[src/rtl/arith_pkg.sv]
// Shared constants and types for the arithmetic-pipeline issue sequencer.
package arith_pkg;

  // Depth of the pipeline weight buffer: one softmax group is NUM_EXP scores.
  localparam int NUM_EXP = 8;
  localparam int CNT_W   = $clog2(NUM_EXP);

  localparam logic [1:0] MODE_EXP  = 2'b00;
  localparam logic [1:0] MODE_DIV  = 2'b01;
  localparam logic [1:0] MODE_GELU = 2'b10;
  localparam logic [1:0] MODE_AGG  = 2'b11;

  typedef enum logic [3:0] {
    IDLE,
    LD_SC,
    EXP,
    WAIT_SUM,
    DIV,
    WAIT_DIV,
    AGG,
    GELU,
    DONE
  } state_e;

endpackage

[src/rtl/arith_issuer.sv]
// Issues exp/div/AGG or GeLU beats into the arithmetic pipeline, with drain
// gaps between phases so accumulator and multiplier results can settle.
module arith_issuer
  import arith_pkg::*;
#(
  parameter int DW      = 16,
  parameter int ADD_LAT = 2,
  parameter int MUL_LAT = 2
) (
  input  logic          clk,
  input  logic          rst_n,
  input  logic          start,
  input  logic          cfg_gelu,
  output logic          busy,
  output logic          done,
  output logic          err,
  input  logic          sc_valid,
  output logic          sc_ready,
  input  logic [DW-1:0] sc_data,
  input  logic          ex_valid,
  output logic          ex_ready,
  input  logic [DW-1:0] ex_data,
  input  logic [DW-1:0] ex_psum,
  input  logic          ex_last,
  output logic          iss_valid,
  output logic [DW-1:0] iss_data,
  output logic [DW-1:0] iss_psum,
  output logic [1:0]    iss_mode
);

  localparam int TW = 8;
  localparam logic [CNT_W-1:0] CNT_LAST = CNT_W'(NUM_EXP - 1);

  state_e           state_q, state_d;
  logic [CNT_W-1:0] cnt_q, cnt_d;
  logic [TW-1:0]    timer_q, timer_d;
  logic [DW-1:0]    score_buf_q [NUM_EXP];
  logic [DW-1:0]    score_buf_d [NUM_EXP];
  logic             busy_q, busy_d;
  logic             done_q, done_d;
  logic             err_q, err_d;
  logic             sc_ready_q, sc_ready_d;
  logic             ex_ready_q, ex_ready_d;
  logic             iss_valid_q, iss_valid_d;
  logic [DW-1:0]    iss_data_q, iss_data_d;
  logic [DW-1:0]    iss_psum_q, iss_psum_d;
  logic [1:0]       iss_mode_q, iss_mode_d;
  logic             sc_hs, ex_hs;

  // Handshakes are qualified by the registered ready, so the accepting state
  // and the visible ready can never disagree.
  assign sc_hs = sc_valid & sc_ready_q;
  assign ex_hs = ex_valid & ex_ready_q;

  always_comb begin
    state_d     = state_q;
    cnt_d       = cnt_q;
    timer_d     = timer_q;
    score_buf_d = score_buf_q;
    busy_d      = busy_q;
    done_d      = 1'b0;
    err_d       = err_q;
    iss_valid_d = 1'b0;
    iss_data_d  = iss_data_q;
    iss_psum_d  = iss_psum_q;
    iss_mode_d  = iss_mode_q;

    case (state_q)
      IDLE: begin
        if (start) begin
          err_d   = 1'b0;
          busy_d  = 1'b1;
          cnt_d   = '0;
          state_d = cfg_gelu ? GELU : LD_SC;
        end
      end
      LD_SC: begin
        if (sc_hs) begin
          score_buf_d[cnt_q] = sc_data;
          if (cnt_q == CNT_LAST) begin
            cnt_d   = '0;
            state_d = EXP;
          end else begin
            cnt_d = cnt_q + 1'b1;
          end
        end
      end
      EXP: begin
        iss_valid_d = 1'b1;
        iss_mode_d  = MODE_EXP;
        iss_data_d  = score_buf_q[cnt_q];
        iss_psum_d  = '0;
        if (cnt_q == CNT_LAST) begin
          cnt_d = '0;
          if (ADD_LAT == 0) begin
            state_d = DIV;
          end else begin
            timer_d = TW'(ADD_LAT);
            state_d = WAIT_SUM;
          end
        end else begin
          cnt_d = cnt_q + 1'b1;
        end
      end
      WAIT_SUM: begin
        // Stay exactly ADD_LAT cycles: leave on the cycle the count hits 1.
        if (timer_q <= TW'(1)) begin
          timer_d = '0;
          state_d = DIV;
        end else begin
          timer_d = timer_q - TW'(1);
        end
      end
      DIV: begin
        iss_valid_d = 1'b1;
        iss_mode_d  = MODE_DIV;
        iss_data_d  = score_buf_q[cnt_q];
        iss_psum_d  = '0;
        if (cnt_q == CNT_LAST) begin
          cnt_d = '0;
          if (MUL_LAT == 0) begin
            state_d = AGG;
          end else begin
            timer_d = TW'(MUL_LAT);
            state_d = WAIT_DIV;
          end
        end else begin
          cnt_d = cnt_q + 1'b1;
        end
      end
      WAIT_DIV: begin
        if (timer_q <= TW'(1)) begin
          timer_d = '0;
          state_d = AGG;
        end else begin
          timer_d = timer_q - TW'(1);
        end
      end
      AGG: begin
        if (ex_hs) begin
          iss_valid_d = 1'b1;
          iss_mode_d  = MODE_AGG;
          iss_data_d  = ex_data;
          iss_psum_d  = ex_psum;
          cnt_d       = (cnt_q == CNT_LAST) ? '0 : cnt_q + 1'b1;
          if (ex_last) begin
            // Only a whole number of NUM_EXP groups is a legal AGG stream.
            if (cnt_q != CNT_LAST) err_d = 1'b1;
            state_d = DONE;
          end
        end
      end
      GELU: begin
        if (ex_hs) begin
          iss_valid_d = 1'b1;
          iss_mode_d  = MODE_GELU;
          iss_data_d  = ex_data;
          iss_psum_d  = '0;
          if (ex_last) state_d = DONE;
        end
      end
      DONE: begin
        done_d  = 1'b1;
        busy_d  = 1'b0;
        state_d = IDLE;
      end
      default: state_d = IDLE;
    endcase

    sc_ready_d = (state_d == LD_SC);
    ex_ready_d = (state_d == AGG) || (state_d == GELU);
  end

  always_ff @(posedge clk or negedge rst_n) begin
    if (!rst_n) begin
      state_q     <= IDLE;
      cnt_q       <= '0;
      timer_q     <= '0;
      busy_q      <= 1'b0;
      done_q      <= 1'b0;
      err_q       <= 1'b0;
      sc_ready_q  <= 1'b0;
      ex_ready_q  <= 1'b0;
      iss_valid_q <= 1'b0;
      iss_data_q  <= '0;
      iss_psum_q  <= '0;
      iss_mode_q  <= '0;
    end else begin
      state_q     <= state_d;
      cnt_q       <= cnt_d;
      timer_q     <= timer_d;
      busy_q      <= busy_d;
      done_q      <= done_d;
      err_q       <= err_d;
      sc_ready_q  <= sc_ready_d;
      ex_ready_q  <= ex_ready_d;
      iss_valid_q <= iss_valid_d;
      iss_data_q  <= iss_data_d;
      iss_psum_q  <= iss_psum_d;
      iss_mode_q  <= iss_mode_d;
    end
  end

  for (genvar gi = 0; gi < NUM_EXP; gi++) begin : g_score_buf
    always_ff @(posedge clk or negedge rst_n) begin
      if (!rst_n) score_buf_q[gi] <= '0;
      else        score_buf_q[gi] <= score_buf_d[gi];
    end
  end

  assign busy      = busy_q;
  assign done      = done_q;
  assign err       = err_q;
  assign sc_ready  = sc_ready_q;
  assign ex_ready  = ex_ready_q;
  assign iss_valid = iss_valid_q;
  assign iss_data  = iss_data_q;
  assign iss_psum  = iss_psum_q;
  assign iss_mode  = iss_mode_q;

endmodule

[config.mk]
export PLATFORM = ihp-sg13g2
export DESIGN_NAME = arith_issuer
export DESIGN_NICKNAME = d
export VERILOG_FILES = /design/src/rtl/arith_pkg.sv /design/src/rtl/arith_issuer.sv
export SDC_FILE = /design/constraint.sdc
export NUM_CORES = 1
export LEC_CHECK = 0
export ABC_CLOCK_PERIOD_IN_PS = 1900
export BUFFER_PORTS_ARGS = -buffer_cell sg13g2_buf_1
export CAP_MARGIN = 25
export CORE_ASPECT_RATIO = 1.75
export CORE_MARGIN = 35
export CORE_UTILIZATION = 44
export DETAILED_ROUTE_END_ITERATION = 10
export PLACE_DENSITY = 0.76
export SLEW_MARGIN = 20
export SYNTH_ARGS = -nofsm -noshare
export SYNTH_HDL_FRONTEND = slang
export SYNTH_SLANG_ARGS = --single-unit
[constraint.sdc]
create_clock -name clk -period 1.9 [get_ports clk]
set_clock_uncertainty 0.15 [all_clocks]
set_input_delay 0.095 -clock clk [delete_from_list [all_inputs] [get_ports clk]]
set_output_delay 0.095 -clock clk [all_outputs]
set_load 0.005 [all_outputs]
==> impl_metrics.sql <==
INSERT INTO impl_metrics (metric_group, metric, value, unit) VALUES
('job', 'max_cap_viol_count', '0', ''),
('synth', 'synth.cells.most_frequent', 'sg13g2_dfrbpq_1 (183), sg13g2_mux2_1 (175), sg13g2_o21ai_1 (46)', ''),
('detailed_routing', 'detail-route-antenna-nets', '0', ''),
('critical_path', 'worst_reg2reg_path_length_in_cells', '5', ''),
('sta', 'min_period_over_period', '0.8946', ''),
('sta', 'grt_setup_unrepaired', 'false', ''),
('synth', 'synth_compound_gate_area_share', '0.07947', ''),
('critical_path', 'crit_type', 'reg2reg', ''),
('synth', 'synth_seq_area_share', '0.5565', ''),
('synth', 'synth_area', '16110', 'sq um'),
('synth', 'synth_top_area_share', '0.5565', ''),
('detailed_routing', 'vias', '6735', ''),
('sta', 'timing.final.setup_violations', '0', ''),
('layout', 'layout-drive-gt1-share', '0.07708', ''),
('hold_path', 'min_path_type', 'in2async', ''),
('layout', 'fillers', '1796', ''),
('layout', 'syn2layout_area_growth', '19.68', '%'),
('place', 'final_gp_congestion', '0.5338', ''),
('critical_path', 'timing.rr.start', 'state_q[2]$_DFF_PN0_', ''),
('floorplanning', 'floorplan.rows', '66', ''),
('clock_tree', 'cts_repair_resize_count', '0', ''),
('power', 'cell_internal_pwr', '0.01033', 'W'),
('power', 'power.share.switching', '0.2441', ''),
('power', 'p_sw', '0.003336', 'W'),
('synth', 'synth.ff_latch_count', '183', ''),
('detailed_routing', 'vias_per_cell', '6.831', ''),
('outcome', 'result_of_the_run', 'complete, but fails checks', ''),
('synth', 'synth_cells', '741', ''),
('detailed_routing', 'drt_first_pass_iters', '5', ''),
('critical_path', 'critical_path.max_fanout', '7', ''),
('floorplanning', 'die_y', '323.1', 'um'),
('critical_path', 'crit_path_start_kind', 'register', ''),
('global_routing', 'grt_start_max_net_pins', '17', ''),
('critical_path', 'regToRegEndpoint', 'score_buf_q[97]$_DFFE_PN0P_', ''),
('sta', 'setup-tns-final', '0', 'ns'),
('critical_path', 'critPathLaunch', 'state_q[2]$_DFF_PN0_', ''),
('critical_path', 'required', '1.99', 'ns'),
('synth', 'post_synth_main_area_contributors', 'sg13g2_dfrbpq_1 (56%), sg13g2_mux2_1 (20%), sg13g2_o21ai_1 (2.6%), sg13g2_a221oi_1 (1.8%), sg13g2_nand2_1 (1.7%)', ''),
('synth', 'synth-warning-count', '1', ''),
('sta', 'achievable_frequency', '0.5883', 'GHz'),
('outcome', 'violations_in_the_final_reports', 'fanout limit', ''),
('sta', 'number_of_max_fanout_violations_in_the_final_report', '1', ''),
('synth', 'synth_flop_cell', 'sg13g2_dfrbpq_1', ''),
('synth', 'synth_comb_area_leader', 'multiplexers', ''),
('power', 'power_frac_comb', '0.239', ''),
('clock_tree', 'number_of_buffers_created_by_cts', '49', ''),
('clock_tree', 'clock_tree_from_tritoncts', 'done', ''),
('sta', 'finalMaxSlewViolations', '0', ''),
('clock_tree', 'clk_pin_slew_worst_paths', '0.03', 'ns'),
('global_routing', 'antenna_found_initial', '0', ''),
('synth', 'synth_xor_xnor_area_share', '0.0009010', ''),
('floorplanning', 'initial_core_util', '0.4469', ''),
('detailed_routing', 'drtIter0Drc', '351', ''),
('sta', 'worst_slew_margin_rel', '0.8080', ''),
('sta', 'hold-worst-slack', '0.1076', 'ns'),
('synth', 'synthSimpleGateAreaFrac', '0.09472', ''),
('place', 'place.port_buffers', '94', ''),
('detailed_routing', 'detail_route.drc_violations', '0', ''),
('clock_tree', 'clock_tree.root_cell', 'sg13g2_buf_8', ''),
('global_routing', 'first_pass_grt_wire_length', '50950', 'um'),
('synth', 'top_count_cell_post_synth', 'sg13g2_dfrbpq_1', ''),
('critical_path', 'cp_data_arrival_time', '1.79', 'ns'),
('synth', 'synth.avg_cell_area', '21.74', 'sq um'),
('sta', 'tightest_slew', '0.4815', 'ns'),
('power', 'share_clk_of_total_power', '0.272', ''),
('power', 'worst_ir_drop_vdd', '19.83', 'mV'),
('global_routing', 'grt_pass1_vias', '6877', ''),
('floorplanning', 'tapcell.inserted', '0', ''),
('detailed_routing', 'wl_per_cell', '34.48', 'um'),
('place', 'post-dp-hpwl', '25250', 'um'),
('power', 'power-per-cell-area', '708.7', 'nW/um^2');
-- worst max-delay path by stage --
stage	to	slack (ns)	depth (start not counted)
CTS	iss_data[8]$_DFFE_PN0P_	0.21	5
finish	score_buf_q[97]$_DFFE_PN0P_	0.20	5
detailed placement	iss_data[8]$_DFFE_PN0P_	0.22	5
global placement	iss_data[5]$_DFFE_PN0P_	0.22	5
floorplan	score_buf_q[66]$_DFFE_PN0P_	0.52	8
global route	iss_data[10]$_DFFE_PN0P_	0.07	5
-- critical path, stage by stage (launching register included) --
cell and delay (ns):
sg13g2_dfrbpq_1 0.21, sg13g2_or2_1 0.21, sg13g2_or4_1 0.29, sg13g2_nor2b_1 0.18, sg13g2_buf_1 0.30, sg13g2_mux2_1 0.23
-- cells in the final DEF, fill, tap and decap left out, types with 16 or more instances in the layout --
| master | count |
|---|---|
| sg13g2_dfrbpq_1 | 183 |
| sg13g2_nand2_1 | 37 |
| sg13g2_buf_16 | 16 |
| sg13g2_o21ai_1 | 46 |
| sg13g2_buf_8 | 34 |
| sg13g2_mux2_1 | 175 |
| sg13g2_a21oi_1 | 24 |
| sg13g2_dlygate4sd3_1 | 53 |
| sg13g2_inv_1 | 24 |
| sg13g2_nor2_1 | 18 |
| sg13g2_nand3_1 | 28 |
| sg13g2_a221oi_1 | 20 |
| sg13g2_a22oi_1 | 21 |
| sg13g2_buf_2 | 19 |
| sg13g2_buf_1 | 188 |
-- flip-flops by register name (all words and copies together), names as in the netlist --
name / flops
iss_mode: 2
timer_q: 8
state_q: 4
ex_ready: 1
busy: 1
score_buf_q: 128
iss_data: 16
cnt_q: 3
iss_valid: 1
sc_ready: 1
err: 1
done: 1
iss_psum: 16
-- power by group through the flow --
stage / clock network, W / logic (W) / registers [W]
2_1_floorplan: 0 / 0.00223 / 0.00661
6_report: 0.00371 / 0.00327 / 0.00668
5_1_grt: 0.00389 / 0.00358 / 0.00674
4_1_cts: 0.00372 / 0.00326 / 0.00668
3_3_place_gp: 0 / 0.00311 / 0.00671
3_5_place_dp: 0 / 0.00316 / 0.00672
-- layout make-up --
cell class,count,area [sq um],share of cell area
Clock buffer,49,1504,0.07802
Clock inverter,9,48.99,0.002541
Inverter,15,81.65,0.004235
Multi-Input combinational cell,467,6225,0.3229
Sequential cell,183,8965,0.4650
Timing Repair Buffer,263,2455,0.1273
-- kinds of logic (layout without fill, tap and decap cells) --
| logic type | Yosys count | after routing |
|---|---|---|
| flip-flops | 183 | 183 |
| multiplexers | 181 | 181 |
| AND/OR/NAND/NOR | 164 | 164 |
| AO/OA/AOI/OAI | 121 | 121 |
| buffers and inverters | 91 | 336 |
| XOR/XNOR | 1 | 1 |
-- metal layers --
layer / wire [um] / track usage
Metal5: 0 / 0
Metal4: 1782 / 0.007558
Metal3: 13640 / 0.08885
Metal2: 18580 / 0.1729
-- metrics by stage --
| step | instance area (sq um) | worst slack, ns | std cells |
|---|---|---|---|
| 6_report | 19280 | 0.2003 | 986 |
| 5_1_grt | 19280 | 0.06776 | 986 |
| 4_1_cts | 19280 | 0.2082 | 986 |
| 3_5_place_dp | 16860 | 0.2153 | 875 |
| 3_3_place_gp | 16860 | 0.2185 | 875 |
| 2_1_floorplan | 16110 | 0.5230 | 741 |
-- what timing repair did --
action                                  in CTS  in global routing
setup buffers                                0                  0
hold buffers                                53                  0
endpoints found under the setup margin       0                  0
hold endpoints to repair                   168                  0
Power figures use the tool's default switching activity.
